--- config.mk ---
export PLATFORM = ihp-sg13g2
export DESIGN_NAME = alu_issue_stage
export DESIGN_NICKNAME = d
export VERILOG_FILES = /design/src/rtl/alu_issue_stage.sv
export SDC_FILE = /design/constraint.sdc
export NUM_CORES = 1
export LEC_CHECK = 0
export BUFFER_PORTS_ARGS = -buffer_cell sg13g2_buf_1
export CORE_AREA = 18 18 152 155
export CTS_CLUSTER_SIZE = 6
export DETAILED_ROUTE_END_ITERATION = 10
export DIE_AREA = 0 0 170 173
export GPL_TIMING_DRIVEN = 0
export PLACE_DENSITY = 0.87
export SLEW_MARGIN = 20
export SYNTH_ARGS = -nofsm -noshare
export SYNTH_HDL_FRONTEND = slang
export SYNTH_SLANG_ARGS = --single-unit
--- constraint.sdc ---
create_clock -name clk -period 7.45 [get_ports clk]
set_clock_uncertainty 0.1 [all_clocks]
set_input_delay 0.3725 -clock clk [delete_from_list [all_inputs] [get_ports clk]]
set_output_delay 0.3725 -clock clk [all_outputs]
set_load 0.05 [all_outputs]
--- src/rtl/alu_issue_stage.sv ---
// alu_issue_stage: execute-stage front end for the combinational RV32I ALU.
// Decodes funct3/funct7b5 into the ALU's 3-bit op, conditions the operands
// (shift-amount masking, sign flip for signed compare), holds the
// instruction in an E register that drives the ALU, and captures the ALU
// result in a W register toward writeback. Both stages use valid/ready
// handshakes so a full pipeline sustains one instruction per cycle.
`timescale 1ns/1ps

module alu_issue_stage #(
    parameter int XLEN = 32
) (
    input  logic            clk,
    input  logic            reset,
    input  logic            flush,
    input  logic            decValid,
    output logic            decReady,
    input  logic [2:0]      funct3,
    input  logic            funct7b5,
    input  logic            isImm,
    input  logic [XLEN-1:0] rs1Value,
    input  logic [XLEN-1:0] rs2Value,
    input  logic [XLEN-1:0] immValue,
    input  logic [4:0]      rd,
    output logic [XLEN-1:0] aluOperand1,
    output logic [XLEN-1:0] aluOperand2,
    output logic [2:0]      aluOp,
    input  logic [XLEN-1:0] aluResult,
    output logic            wbValid,
    input  logic            wbReady,
    output logic [XLEN-1:0] wbResult,
    output logic [4:0]      wbRd,
    output logic            wbIllegal
);

    // Encoding understood by the downstream ALU.
    typedef enum logic [2:0] {
        OP_ADD = 3'b000,
        OP_SUB = 3'b001,
        OP_AND = 3'b010,
        OP_OR  = 3'b011,
        OP_XOR = 3'b100,
        OP_SLL = 3'b101,
        OP_SRL = 3'b110,
        OP_SLT = 3'b111
    } aluOpE;

    logic            eValid;
    aluOpE           eOp;
    logic [XLEN-1:0] eOperand1;
    logic [XLEN-1:0] eOperand2;
    logic [4:0]      eRd;
    logic            eIllegal;
    logic            wValid;

    aluOpE           dOp;
    logic [XLEN-1:0] dOperand1;
    logic [XLEN-1:0] dOperand2;
    logic            dIllegal;
    logic [XLEN-1:0] src2;
    logic            b5Counts;

    logic            wMove;
    logic            accept;
    logic            forward;

    // W can take a new result when empty or when its current one leaves;
    // E can take a new instruction when empty or when it can advance into W.
    assign wMove    = !wValid || wbReady;
    assign decReady = !eValid || wMove;
    assign accept   = decValid && decReady;
    assign forward  = eValid && wMove;

    assign aluOp       = eOp;
    assign aluOperand1 = eOperand1;
    assign aluOperand2 = eOperand2;
    assign wbValid     = wValid;

    // Decode funct3/funct7b5 into an ALU op and condition the operands so the
    // ALU's single unsigned compare and logical shifts cover the RV32I set.
    always_comb begin
        src2      = isImm ? immValue : rs2Value;
        b5Counts  = !isImm || (funct3 == 3'b001) || (funct3 == 3'b101);
        dIllegal  = b5Counts && funct7b5 && !((funct3 == 3'b000) && !isImm);
        dOperand1 = rs1Value;
        dOperand2 = src2;
        dOp       = OP_ADD;
        case (funct3)
            3'b000: dOp = (!isImm && funct7b5) ? OP_SUB : OP_ADD;
            3'b001: begin
                dOp       = OP_SLL;
                dOperand2 = {{(XLEN-5){1'b0}}, src2[4:0]};
            end
            3'b010: begin
                // Flipping the sign bits turns an unsigned compare into a signed one.
                dOp       = OP_SLT;
                dOperand1 = {~rs1Value[XLEN-1], rs1Value[XLEN-2:0]};
                dOperand2 = {~src2[XLEN-1], src2[XLEN-2:0]};
            end
            3'b011: dOp = OP_SLT;
            3'b100: dOp = OP_XOR;
            3'b101: begin
                dOp       = OP_SRL;
                dOperand2 = {{(XLEN-5){1'b0}}, src2[4:0]};
            end
            3'b110: dOp = OP_OR;
            3'b111: dOp = OP_AND;
            default: dOp = OP_ADD;
        endcase
    end

    // E register: loads accepted instructions, empties when forwarded to W,
    // and is killed by flush even if an instruction was accepted this cycle.
    always_ff @(posedge clk or posedge reset) begin
        if (reset) begin
            eValid    <= 1'b0;
            eOp       <= OP_ADD;
            eOperand1 <= '0;
            eOperand2 <= '0;
            eRd       <= '0;
            eIllegal  <= 1'b0;
        end else begin
            if (flush) begin
                eValid <= 1'b0;
            end else if (accept) begin
                eValid <= 1'b1;
            end else if (forward) begin
                eValid <= 1'b0;
            end
            if (accept && !flush) begin
                eOp       <= dOp;
                eOperand1 <= dOperand1;
                eOperand2 <= dOperand2;
                eRd       <= rd;
                eIllegal  <= dIllegal;
            end
        end
    end

    // W register: captures the ALU result (zeroed for illegal instructions)
    // and holds it until writeback takes it.
    always_ff @(posedge clk or posedge reset) begin
        if (reset) begin
            wValid    <= 1'b0;
            wbResult  <= '0;
            wbRd      <= '0;
            wbIllegal <= 1'b0;
        end else begin
            if (flush) begin
                wValid <= 1'b0;
            end else if (forward) begin
                wValid <= 1'b1;
            end else if (wbReady) begin
                wValid <= 1'b0;
            end
            if (forward && !flush) begin
                wbResult  <= eIllegal ? '0 : aluResult;
                wbRd      <= eRd;
                wbIllegal <= eIllegal;
            end
        end
    end

endmodule
==> results.md, run 1 <==
Critical path:
- The signal on the critical path passes through dlygate4sd3_1 -> buf_1 -> nand3b_1 -> buf_8 -> buf_1 -> buf_16 -> buf_1 -> buf_8 -> buf_1 -> a21o_1.
- In this run the worst path has a maximum fanout of 8.
- The number of buffers and inverters on the critical path is 8.
- The worst setup path is captured at a flip-flop.
- The largest individual stage delay along the critical path comes from the cell sg13g2_dlygate4sd3_1.
- The dominant delay contributor by cell family on the critical path is buffers and inverters.
- Counting stages on the worst path, the most repeated cell is sg13g2_buf_1.
- STA classifies the critical path startpoint as a primary input.
- The setup path with the least slack is of type primary input to flip-flop.
- The peak per-stage delay on the critical path is 0.37 ns.
- The worst path arrival time is 2.17 ns.
- The required time of the critical path is roughly 7.7 ns.

Yosys:
- The cell count after synthesis is approximately 450.
- The synthesized area per cell is 20.6 sq um.
- Counting flops and latches in the post-synthesis netlist gives 113.
- The share of the Yosys chip area taken by registers is 0.604.
- For this run, the number of Yosys warnings is 1.
- The portion of synthesized area spent on multiplexers is 0.0910.
- The cell area that synthesis handed to floorplanning was 9170 sq um.
- The number of distinct standard cells referenced by the synthesized netlist is 22.
- Synthesis produced a netlist with a net count of ~590.
- The synthesized-area fraction occupied by xor and xnor cells is 0.00158.
- Of the total synthesized cell area, the portion taken by AND, OR, NAND and NOR gates is 0.136.
- The main combinational cell family by area after synthesis is simple AND/OR/NAND/NOR gates.
- The compound-cell area share of the yosys netlist is 0.116.

Layout:
- In the layout the commonest cells are sg13g2_buf_1, sg13g2_dfrbpq_1, sg13g2_mux2_1.
- The sequential cell area is 5540 sq um.
- Counting the fill cells in the layout gives 845.
- The antenna diode instance count is 0.
- The share of final-layout standard cells stronger than drive strength 1 is 0.0874.
- The area growth from synthesis to layout is 34.7%.
- The multi-input logic area is 3160 sq um.
- The library cell used most frequently in the layout, excluding fill and tap cells, is sg13g2_buf_1.
- The final cell area excluding filler cells is between 10,000 and 15,000 sq um.
- The net count of the finished layout is 942.

Routing:
- Dividing the detail-routed via count by the number of cells gives 5.55.
- The residual DRC count is 0.
- The pre-antenna-repair detailed-routing pass consisted of 4 iterations.
- In this run the remaining antenna-violating nets after routing total 0.
- The wire length after detailed routing is 23,300 um.
- The via count of the routed design is about 4,500.
- In this run, the number of DRC markers left after iteration 0 of detailed routing was ~250.
- The final routed wire length divided by cell count is 28.7 um.

Die:
- The die covers approximately 29,000 sq um.
- The flow inserted 0 tap cells.
- The number of rows created at floorplan is 36.
- The I/O pin total is 250.
- The height of the die is 173 um.
- From left edge to right edge, the die measures 170 um.
- For this configuration, the core starts out at a cell density of 0.505.
- The region available for standard cell placement spans between 15,000 and 20,000 sq um.

Timing:
- For the pin with the worst max-slew slack, the measured transition is 0.377 ns.
- The setup TNS is 0 ns.
- Setup repair after global routing left no endpoint under its margin.
- The number of hold-slack violations in the final timing report is 0.
- The final period utilization is 0.265.
- The number of max-fanout violations in the final report came to 1.
- Setup violations remaining at the end of the flow were counted as 0.
- The maximum clock frequency is 507 MHz.
- The number of max-slew violations in the final report is 0.
- For the finished layout, the period the worst path requires is between 1.5 and 2 ns.
- Headroom to the max-slew limit came out at 0.850.

CTS:
- The root buffer cell is sg13g2_buf_4.
- The deepest level of the CTS H-tree is 5.
- The total CTS buffers is 49.
- The post-CTS setup repair buffer count is 0.
- The clock net in this run drives a total of 113 sinks.
- The clock transition at the registers of the reported paths is 0.04 ns.
- In this run the deepest clock path goes through 3 buffers.
- The clock reaches the later pin of the worst-skew pair after 0.42 ns.
- TritonCTS built the clock tree.

GRT:
- The global routing usage on Metal3 is 0.168.
- The number of antenna violations at the first check in global routing came to 0.
- The global-route track usage on Metal4 is 0.
- In the global route stage, Metal2 resource usage came out at 0.267.
- The number of global-route vias before repair was 4,804.
- Entering global routing, the biggest net connects 17 pins.
- The layer carrying the most global-route usage is Metal2.
- The global routing usage summed across all routing layers is 0.106.
- The wire length of the first global-routing pass is 35,400 um.
- The sum of overflow across all layers after global routing is 0.

Status:
- The run finished, with violations left.
- The final reports fail on fanout limit.

Placed design:
- The half-perimeter wire length after placement is between 15,000 and 20,000 um.
- At the end of routability-driven placement, the weighted congestion stood at just over 0.6.
- Port buffering added 248 buffers.
- The instance area after placement is 11,300 sq um.

Power and ir drop:
- The switching component of the power is between 400 and 500 uW.
- Of the total power, combinational logic draws 0.193.
- Of the total power, the share spent switching nets is 0.257.
- The internal power of the cells totals 1370 uW.
- The part of the power in registers is 0.529.
- Of the total power, the clock network draws 0.278.
- In this run the power density over the cells is about 150 nW/um^2.
- VDD sags by at most roughly 0.0018 V.
- The leakage power of the design is 0.456 uW.

Run:
- The number of max-cap violations is 0.

Hold path:
- The worst min-delay path category is primary input to flip-flop.
-- Yosys cell counts --
cell type        count  area share
sg13g2_nand2_1      41       0.032
sg13g2_nor2_1        3      0.0024
sg13g2_a21o_1       26       0.036
sg13g2_mux2_1       46       0.091
sg13g2_buf_8         9       0.023
sg13g2_buf_1        17       0.013
sg13g2_nor2b_1       2      0.0020
sg13g2_buf_16        1      0.0049
sg13g2_dfrbpq_1    113        0.60
sg13g2_nand2b_1     35       0.035
sg13g2_inv_1         4      0.0024
sg13g2_buf_4         2      0.0032
sg13g2_o21ai_1      43       0.043
sg13g2_nand3b_1      3      0.0042
sg13g2_a221oi_1      1      0.0016
sg13g2_nor3_2        5      0.0089
sg13g2_buf_2         4      0.0040
sg13g2_xor2_1        1      0.0016
sg13g2_a21oi_1      36       0.036
sg13g2_inv_2         1     0.00079
sg13g2_nor3_1       21       0.021
sg13g2_and2_1       31       0.031
-- flip-flops by register name, summed over array words and instances (netlist names), 3 cells and up --
name         flops
aluOp            3
aluOperand1     32
aluOperand2     32
eRd              5
wbRd             5
wbResult        32
-- stage by stage --
stage / util / power, uW / hold WS [ns] / std cells / worst slack (ns)
after floorplan: - / 1230 / 0.173 / 445 / 4.83
after global placement: 0.604 / 1320 / 0.170 / 693 / 4.21
after detailed placement: 0.624 / 1340 / 0.174 / 743 / 5.23
after CTS: 0.677 / 1850 / 0.00249 / 808 / 5.49
after global routing: 0.680 / 1910 / 0.00371 / 812 / 5.38
final: 0.680 / 1840 / 0.0219 / 812 / 5.48
-- kinds of logic (layout without fill, tap and decap cells) --
family,after synthesis,in the layout
buffers and inverters,38,405
xor gates and xnor gates,1,1
and+or+nand+nor,141,141
AOI/OAI and AO/OA,106,106
muxes,46,46
DFF,113,113
-- routing by layer --
metal	up-vias	wire (um)
Metal5	-	0
Metal1	2346	-
Metal4	0	363
Metal2	2082	12400
Metal3	80	10500
-- final timing paths --
kind,startpoint,end,slack [ns],cells after the start
worst min register to register,wbResult[10],wbResult[10],0.19,2
worst max-delay path,flush,aluOperand2[20],5.48,10
worst min-delay path,aluResult[9],wbResult[9],0.02,3
max in group asynchronous,reset,eRd[1],6.23,6
worst max register to register,wbValid,aluOperand2[20],5.51,9
min in group asynchronous,reset,wbResult[28],0.39,4
-- layout make-up --
| cell class | instances | share of cell area |
|---|---|---|
| clock inverters | 15 | 0.00661 |
| clock buffers | 49 | 0.0693 |
| flip-flops and latches | 113 | 0.448 |
| plain buffers | 33 | 0.0361 |
| multi-input cells | 294 | 0.256 |
| repair buffers | 303 | 0.182 |
| inverters | 5 | 0.00235 |
-- worst register-to-register path: cells and delay by family, from the launching register on --
| family | cells | stage delay (ns) |
|---|---|---|
| flip-flops | 1 | 0.20 |
| AO/OA/AOI/OAI | 1 | 0.15 |
| AND/OR/NAND/NOR | 2 | 0.29 |
| buffers and inverters | 6 | 1.09 |
-- power groups by stage --
stage / sequential (uW) / combinational (uW) / clock, uW
finish: 976 / 356 / 513
CTS: 976 / 357 / 515
floorplan: 1140 / 93.1 / 0
global route: 982 / 377 / 553
detailed placement: 982 / 355 / 0
global placement: 984 / 341 / 0
-- repair_timing --
item,4_1_cts,5_1_grt
endpoints found under the hold margin,2,4
resized for setup,0,0
hold buffers,1,4
Power figures use the tool's default switching activity.
==> run 2: changes to the inputs <==
--- a/config.mk
+++ b/config.mk
@@ -5,13 +5,14 @@
 export SDC_FILE = /design/constraint.sdc
 export NUM_CORES = 1
 export LEC_CHECK = 0
+export ABC_AREA = 1
 export BUFFER_PORTS_ARGS = -buffer_cell sg13g2_buf_1
-export CORE_AREA = 18 18 152 155
+export CORE_AREA = 18 18 159 162
 export CTS_CLUSTER_SIZE = 6
 export DETAILED_ROUTE_END_ITERATION = 10
-export DIE_AREA = 0 0 170 173
+export DIE_AREA = 0 0 177 180
 export GPL_TIMING_DRIVEN = 0
-export PLACE_DENSITY = 0.87
+export PLACE_DENSITY = 0.81
 export SLEW_MARGIN = 20
 export SYNTH_ARGS = -nofsm -noshare
 export SYNTH_HDL_FRONTEND = slang
==> constraint.sdc (replaced) <==
create_clock -name clk -period 2.03 [get_ports clk]
set_clock_uncertainty 0.1 [all_clocks]
set_input_delay 0.1015 -clock clk [delete_from_list [all_inputs] [get_ports clk]]
set_output_delay 0.1015 -clock clk [all_outputs]
set_load 0.05 [all_outputs]
==> run 2 against run 1 <==
Compared with the run above: the flow still finishes with violations (fanout limit); die area grew 8.3%; critical path type unchanged; critical path depth up 1; combinational power grew to 4.3 times the previous value; wire length grew 44%; count of clock-buffer cells in the layout unchanged; register-to-register slack got worse by 5.3 ns.
==> results.md, run 2 <==
Yosys:
- The part of the Yosys area used for sequential elements is 0.577 (was 0.604).
- The most frequently used flop master after synthesis is sg13g2_dfrbpq_1 (unchanged).
- The cell count after synthesis came to 563 (was 445).
- The number of synthesis warnings is 1 (unchanged).
- The cell type with the largest total area after synthesis is sg13g2_dfrbpq_1 (unchanged).
- Top post-synthesis cells by count: sg13g2_dfrbpq_1, sg13g2_nand2_1, sg13g2_o21ai_1 (was sg13g2_dfrbpq_1, sg13g2_mux2_1, sg13g2_o21ai_1).
- The share of the synthesized area in the top cell type is 0.577 (was 0.604).
- The netlist area before placement is 9590 sq um (was 9170 sq um).
- The number of nets produced by synthesis is 706 (was 588).
- The synthesized area per cell is 17.0 sq um (was 20.6 sq um).
- The most frequently used cell type in the post-synthesis netlist was sg13g2_dfrbpq_1 (unchanged).
- The number of distinct standard cells referenced by the synthesized netlist is 21 (was 22).
- Synth area leaders: sg13g2_dfrbpq_1, sg13g2_nand2_1, sg13g2_o21ai_1 (was sg13g2_dfrbpq_1, sg13g2_mux2_1, sg13g2_o21ai_1).
- The number of synthesized register bits was 113 (unchanged).

CTS:
- The insertion delay of the later-clocked pin in the worst-skew pair is 0.36 ns (was 0.42 ns).
- The post-cts resize count is 0 (unchanged).
- The root buffer cell was sg13g2_buf_8 (was sg13g2_buf_4).
- The total CTS buffers was 49 (unchanged).
- The deepest level of the CTS H-tree is 5 (unchanged).
- The post-CTS setup repair buffer count was 0 (unchanged).
- The CTS tree is built (unchanged).
- The worst-case clock buffer depth was 3 (unchanged).
- The number of clock sinks is 113 (unchanged).
- The clock transition at the registers of the reported paths is 0.02 ns (was 0.04 ns).

Routing:
- The number of design-rule violations left by the first detailed-router iteration is 504 (was 253).
- The residual DRC count is 0 (unchanged).
- The Metal2 layer wirelength in the final routing is 17,600 um (was 12,400 um).
- The number of optimization iterations in the first detailed-route pass is 4 (unchanged).
- The via count of the routed design is 6,193 (was 4,508).
- The wire length after detailed routing is 33,400 um (was 23,300 um).
- The wire length on Metal3 is 13,400 um (was 10,500 um).
- The routed length on Metal4 is 2420 um (was 363 um).
- The antenna violation net count after detailed routing was 0 (unchanged).
- The final routed wire length divided by cell count came to 31.1 um (was 28.7 um).
- The post-detailed-route via-to-cell ratio is 5.77 (was 5.55).

Placed design:
- The half-perimeter wire length after placement is 20,100 um (was 18,900 um).
- The number of port buffers is 249 (was 248).
- The routability congestion estimate from global placement came to 0.606 (was 0.611).

Layout:
- The utilization of the core after routing is 0.800 (was 0.680).
- The antenna diode instance count is 0 (unchanged).
- The share of final-layout standard cells stronger than drive strength 1 is 0.119 (was 0.0874).
- Most used cells in the layout excluding fill and tap cells: sg13g2_buf_1, sg13g2_dlygate4sd3_1, sg13g2_dfrbpq_1 (was sg13g2_buf_1, sg13g2_dfrbpq_1, sg13g2_mux2_1).
- The post-layout net count came to 1,203 (was 942).
- The most common cell after layout, fill and taps aside is sg13g2_buf_1 (unchanged).
- The synthesis-to-finish area growth is 64.1% (was 34.7%).

Timing:
- The number of max-slew violations in the final report is 0 (unchanged).
- The number of hold-slack violations in the final timing report came to 0 (unchanged).
- The transition at the pin with the smallest max-transition slack is 0.450 ns (was 0.377 ns).
- RSZ-0062 raised after global routing: false (unchanged).
- Subtracting the final worst setup slack from the clock period gives 1.82 ns.
- The setup TNS is 0 ns (unchanged).
- The worst slew margin relative to its limit is 0.820 (was 0.850).
- The final count of negative-setup-slack endpoints is 0 (unchanged).
- Of the available clock period, the critical path in the final layout requires 0.897.
- The tightest hold margin came to 0.0744 ns (was 0.0219 ns).
- The number of max-fanout violations in the final report is 1 (unchanged).
- Static timing analysis puts the maximum clock frequency at 549 MHz.

GRT:
- The number of antenna violations at the first check in global routing was 0 (unchanged).
- The sum of overflow across all layers after global routing is 0 (unchanged).
- The global routing usage summed across all routing layers is 0.139 (was 0.106).
- The number of global-route vias before repair is 6,108 (was 4,804).
- The pin count of the biggest net entering global routing was 17 (unchanged).
- The wire length of the first global-routing pass is 49,700 um (was 35,400 um).

Die:
- The number of rows created at floorplan is 37 (was 36).
- The total die area was 31,900 sq um (was 29,400 sq um).
- The tap cell count was 0 (unchanged).
- The height of the die is 180 um (was 173 um).
- The width of the die is 177 um (was 170 um).
- The initial cell density of the core is 0.488 (was 0.505).
- The core footprint is 19,700 sq um (was 18,200 sq um).
- The I/O pin total is 250 (unchanged).

Critical path:
- The nature of the critical path startpoint is a primary input (unchanged).
- The largest fanout on the critical path is 8 (unchanged).
- The required time of the critical path was 2.14 ns (was 7.65 ns).
- The worst path arrival time is 1.93 ns (was 2.17 ns).
- The endpoint type of the worst setup path is a flip-flop (unchanged).
- The startpoint-to-endpoint class of the critical path is primary input to flip-flop (unchanged).

Hold path:
- The worst min-delay path category is primary input to async pin (was primary input to flip-flop).

Power and ir drop:
- The power density over the cells was 534 nW/um^2 (was 149 nW/um^2).
- The leakage power of the design is 0.420 uW (was 0.456 uW).
- The power consumption was 8410 uW (was 1840 uW).
- The maximum VDD drop is 0.0103 V (was 0.00180 V).

Status:
- Result of the run: complete, but fails checks (unchanged).
- Violated checks: fanout limit (unchanged).

Run:
- The number of max-cap violations is 0 (unchanged).
run 2: what timing repair did:
item	4_1_cts	5_1_grt
endpoints found under the setup margin	0	0
hold buffers	146	0
endpoints found under the hold margin	107	0
run 2: per-layer routing:
layer,vias up,part of all wire,GRT usage
Metal5,-,0.00087,0
Metal4,6,0.072,0.0116
Metal3,341,0.40,0.194
Metal2,2965,0.53,0.372
Metal1,2881,-,-
run 2: path summary, 6_finish.rpt:
check / cells after the start / end / slack [ns] / startpoint
min in group clk: 7 / aluOperand1[18] / 0.08 / decValid
worst min-delay path: 3 / aluOperand2[5] / 0.07 / reset
worst min register to register: 2 / aluOperand2[0] / 0.18 / aluOperand2[0]
worst max-delay path: 11 / aluOperand1[12] / 0.21 / wbReady
worst max register to register: 8 / aluOperand1[12] / 0.23 / wbValid
max in group asynchronous: 5 / aluOperand2[22] / 1.11 / reset
run 2: area by class of cell:
class	count	area, sq um
Clock buffer	49	1500
Fill cell	707	3930
Multi-Input combinational cell	340	3040
Sequential cell	113	5540
Timing Repair Buffer	446	4560
Inverter	77	435
Clock inverter	15	81.6
Buffer	33	579
run 2: stage by stage:
stage	worst slack, ns	cells	cell area, sq um
3_5_place_dp	0.254	863	11800
2_1_floorplan	0.536	563	9590
5_1_grt	0.118	1073	15700
4_1_cts	0.222	1073	15700
3_3_place_gp	0.156	812	11400
6_report	0.210	1073	15700
run 2: cells by family (layout without fill, tap and decap cells):
| family | after synthesis | in the layout | synth area share |
|---|---|---|---|
| AOI/OAI and AO/OA | 143 | 143 | 0.149 |
| xor gates and xnor gates | 1 | 1 | 0.00151 |
| DFF | 113 | 113 | 0.577 |
| muxes | 2 | 2 | 0.00378 |
| and+or+nand+nor | 194 | 194 | 0.163 |
| buffers and inverters | 110 | 620 | 0.106 |
run 2: worst max-delay path, stage by stage:
cell and delay, ns:
sg13g2_dlygate4sd3_1 0.37, sg13g2_buf_1 0.08, sg13g2_inv_2 0.03, sg13g2_nand3_1 0.14, sg13g2_nand2_2 0.10, sg13g2_buf_8 0.10, sg13g2_buf_1 0.36, sg13g2_buf_16 0.18
sg13g2_buf_1 0.28, sg13g2_nand2_2 0.10, sg13g2_o21ai_1 0.07
run 2: power by group:
group	switching, uW	internal, uW
Sequential	138	3420
Clock	975	2350
Combinational	1010	504
==> run 3: changes to the inputs <==
--- a/config.mk
+++ b/config.mk
@@ -7,12 +7,15 @@
 export LEC_CHECK = 0
 export ABC_AREA = 1
 export BUFFER_PORTS_ARGS = -buffer_cell sg13g2_buf_1
-export CORE_AREA = 18 18 159 162
+export CELL_PAD_IN_SITES_DETAIL_PLACEMENT = 1
+export CELL_PAD_IN_SITES_GLOBAL_PLACEMENT = 1
+export CORE_AREA = 18 18 180 183
+export CTS_CLUSTER_DIAMETER = 50
 export CTS_CLUSTER_SIZE = 6
 export DETAILED_ROUTE_END_ITERATION = 10
-export DIE_AREA = 0 0 177 180
+export DIE_AREA = 0 0 198 201
 export GPL_TIMING_DRIVEN = 0
-export PLACE_DENSITY = 0.81
+export PLACE_DENSITY = 0.8
 export SLEW_MARGIN = 20
 export SYNTH_ARGS = -nofsm -noshare
 export SYNTH_HDL_FRONTEND = slang
==> run 3 against run 2 <==
Compared with the run above: critical path depth is 2 lower; total power is 0.37% lower; sequential share of layout area is 0.053 points higher; utilization is 20 points lower; clock power is essentially flat; first-iteration DRC count down 34%; the flow still finishes with violations (fanout limit); die area increased by 25%; final area is 0.15% lower; cell count is essentially flat; via count down 4.1%.
==> results.md, run 3 (synthesis gave the netlist of run 2 again) <==
Status:
- Result of the run: complete, but fails checks (unchanged).
- Violated checks: fanout limit (unchanged).

Timing:
- The post-route minimum period is 1.81 ns (was 1.82 ns).
- The maximum clock frequency was 553 MHz (was 549 MHz).
- The final count of negative-setup-slack endpoints is 0 (unchanged).
- The worst slew margin relative to its limit came to 0.889 (was 0.820).
- The setup TNS is 0 ns (unchanged).
- The transition at the pin with the smallest max-transition slack is 0.279 ns (was 0.450 ns).
- RSZ-0062 raised after global routing: false (unchanged).
- The number of max-fanout violations in the final report is 1 (unchanged).
- The number of max-slew violations in the final report is 0 (unchanged).
- The final period utilization is 0.891 (was 0.897).
- The number of hold-slack violations in the final timing report is 0 (unchanged).

CTS:
- The worst-case clock buffer depth is 3 (unchanged).
- The number of clock sinks is 113 (unchanged).
- The root buffer cell was sg13g2_buf_8 (unchanged).
- The CTS tree is built (unchanged).
- The insertion delay of the later-clocked pin in the worst-skew pair is 0.37 ns (was 0.36 ns).
- The deepest level of the CTS H-tree was 5 (unchanged).
- The total CTS buffers was 49 (unchanged).
- The clock transition at the registers of the reported paths is 0.03 ns (was 0.02 ns).

Critical path:
- The reg-to-reg startpoint is wbValid (unchanged).
- The endpoint type of the worst setup path is a flip-flop (unchanged).
- The worst reg2reg path depth is 9 (was 8).
- Cell-by-cell listing of the critical path: nand3_1 -> nand2_2 -> buf_8 -> buf_2 -> buf_16 -> buf_1 -> nor2_1 -> a21oi_2 -> dlygate4sd3_1 (was dlygate4sd3_1 -> buf_1 -> inv_2 -> nand3_1 -> nand2_2 -> buf_8 -> buf_1 -> buf_16 -> buf_1 -> nand2_2 -> o21ai_1).
- The critical-path cell with the highest stage delay is sg13g2_dlygate4sd3_1 (unchanged).
- The setup slack of the worst register-to-register path came to 0.22 ns (was 0.23 ns).
- The peak per-stage delay on the critical path was 0.37 ns (about the same).
- The end of the worst register-to-register path is aluOp[0] (was aluOperand1[12]).
- The startpoint-to-endpoint class of the critical path is flip-flop to flip-flop (was primary input to flip-flop).
- The nature of the critical path startpoint is a flip-flop (was primary input).
- The required time of the critical path was 2.18 ns (was 2.14 ns).
- The largest fanout on the critical path was 8 (unchanged).
- The worst path arrival time is 1.96 ns (was 1.93 ns).

Die:
- The I/O pin total is 250 (unchanged).
- The initial cell density of the core was 0.365 (was 0.488).
- The tap cell count was 0 (unchanged).
- The number of rows created at floorplan is 43 (was 37).
- The width of the die is 198 um (was 177 um).
- The height of the die is 201 um (was 180 um).
- The core footprint is 26,300 sq um (was 19,700 sq um).
- The total die area is 39,800 sq um (was 31,900 sq um).

Power and ir drop:
- The maximum VDD drop is 0.00659 V (was 0.0103 V).
- The leakage power of the design is 0.693 uW (was 0.420 uW).
- The power consumption is 8370 uW (was 8410 uW).
- The power density over the cells is 533 nW/um^2 (was 534 nW/um^2).

Routing:
- The residual DRC count is 0 (unchanged).
- The wire length after detailed routing came to 34,400 um (was 33,400 um).
- The number of optimization iterations in the first detailed-route pass is 5 (was 4).
- The antenna violation net count after detailed routing came to 0 (unchanged).
- The via count of the routed design is 5,938 (was 6,193).
- The post-detailed-route via-to-cell ratio is 5.54 (was 5.77).
- The number of design-rule violations left by the first detailed-router iteration is 333 (was 504).
- The final routed wire length divided by cell count is 32.1 um (was 31.1 um).

GRT:
- The wire length of the first global-routing pass is 51,100 um (was 49,700 um).
- The number of global-route vias before repair is 6,404 (was 6,108).
- The sum of overflow across all layers after global routing is 0 (unchanged).
- The number of antenna violations at the first check in global routing was 0 (unchanged).
- The global routing usage summed across all routing layers is 0.117 (was 0.139).
- The pin count of the biggest net entering global routing is 17 (unchanged).

Layout:
- The non-filler instance count after layout is 1,072 (was 1,073).
- The fill cell total of the finished layout is 1,737 (was 707).
- The synthesis-to-finish area growth is 63.9% (was 64.1%).
- The share of final-layout standard cells stronger than drive strength 1 came to 0.120 (was 0.119).
- The post-layout net count came to 1,202 (was 1,203).
- The antenna diode instance count came to 0 (unchanged).
- Most used cells in the layout excluding fill and tap cells: sg13g2_buf_1, sg13g2_dlygate4sd3_1, sg13g2_dfrbpq_1 (unchanged).
- The most common cell after layout, fill and taps aside is sg13g2_buf_1 (unchanged).

Hold path:
- The path with the worst hold slack has its endpoint at aluOperand2[31].
- The worst min-delay path category was primary input to flip-flop (was primary input to async pin).
- The source of the worst hold timing path is immValue[31].
- The worst hold path depth is 6.

Run:
- The number of max-cap violations is 0 (unchanged).

Placed design:
- The number of port buffers was 249 (unchanged).
- The half-perimeter wire length after placement was 21,500 um (was 20,100 um).
- The cell count after placement is 864 (was 863).
- The routability congestion estimate from global placement is 0.547 (was 0.606).
## run 3: what timing repair did
action / CTS / global route
hold buffers: 144 / 0
endpoints found under the hold margin: 107 / 0
endpoints found under the setup margin: 0 / 1
setup buffers: 0 / 0
resized for setup: 0 / 1
## run 3: area by class of cell
type                            count  area (sq um)  area share
Inverter                           77           435      0.0277
Sequential cell                   113          5540       0.352
Timing Repair Buffer              445          4540       0.289
Clock inverter                     15          81.6     0.00520
Buffer                             33           579      0.0368
Multi-Input combinational cell    340          3040       0.194
Clock buffer                       49          1500      0.0957
## run 3: worst max-delay path, delay by kind of cell, from the launching register on
family | cells | cell delay (ns)
AOI/OAI and AO/OA | 1 | 0.06
buffers and inverters | 5 | 0.98
DFF | 1 | 0.19
and+or+nand+nor | 3 | 0.35
## run 3: metal layers
| metal | vias up | GRT usage | routed length, um |
|---|---|---|---|
| Metal1 | 2883 | - | - |
| Metal3 | 162 | 0.156 | 13200 |
| Metal2 | 2893 | 0.321 | 19500 |
| Metal5 | - | 0 | 0 |
| Metal4 | 0 | 0.0117 | 1750 |
## run 3: worst max path at each step
| stage | from | end | slack, ns | depth (start not counted) |
|---|---|---|---|---|
| CTS | wbValid | aluOp[0] | 0.02 | 9 |
| global placement | reset | aluOperand1[21] | 0.11 | 2 |
| floorplan | wbValid | aluOperand2[0] | 0.54 | 6 |
| detailed placement | wbValid | aluOperand2[2] | 0.31 | 8 |
| global route | wbValid | aluOp[0] | 0.13 | 9 |
| finish | wbValid | aluOp[0] | 0.22 | 9 |
## run 3: metrics by stage
stage	setup WS, ns	util	hold slack (ns)	area, sq um
finish	0.222	0.598	0.00858	15700
global route	0.129	0.598	0.0386	15700
CTS	0.0174	0.598	0.00184	15700
detailed placement	0.311	0.448	0.172	11800
global placement	0.106	0.434	0.165	11400
floorplan	0.536	-	0.0542	9590
## run 3: where the power goes
part	internal, uW	total [uW]	switching (uW)
registers	3420	3550	130
clock network	2350	3320	964
logic	499	1500	1000
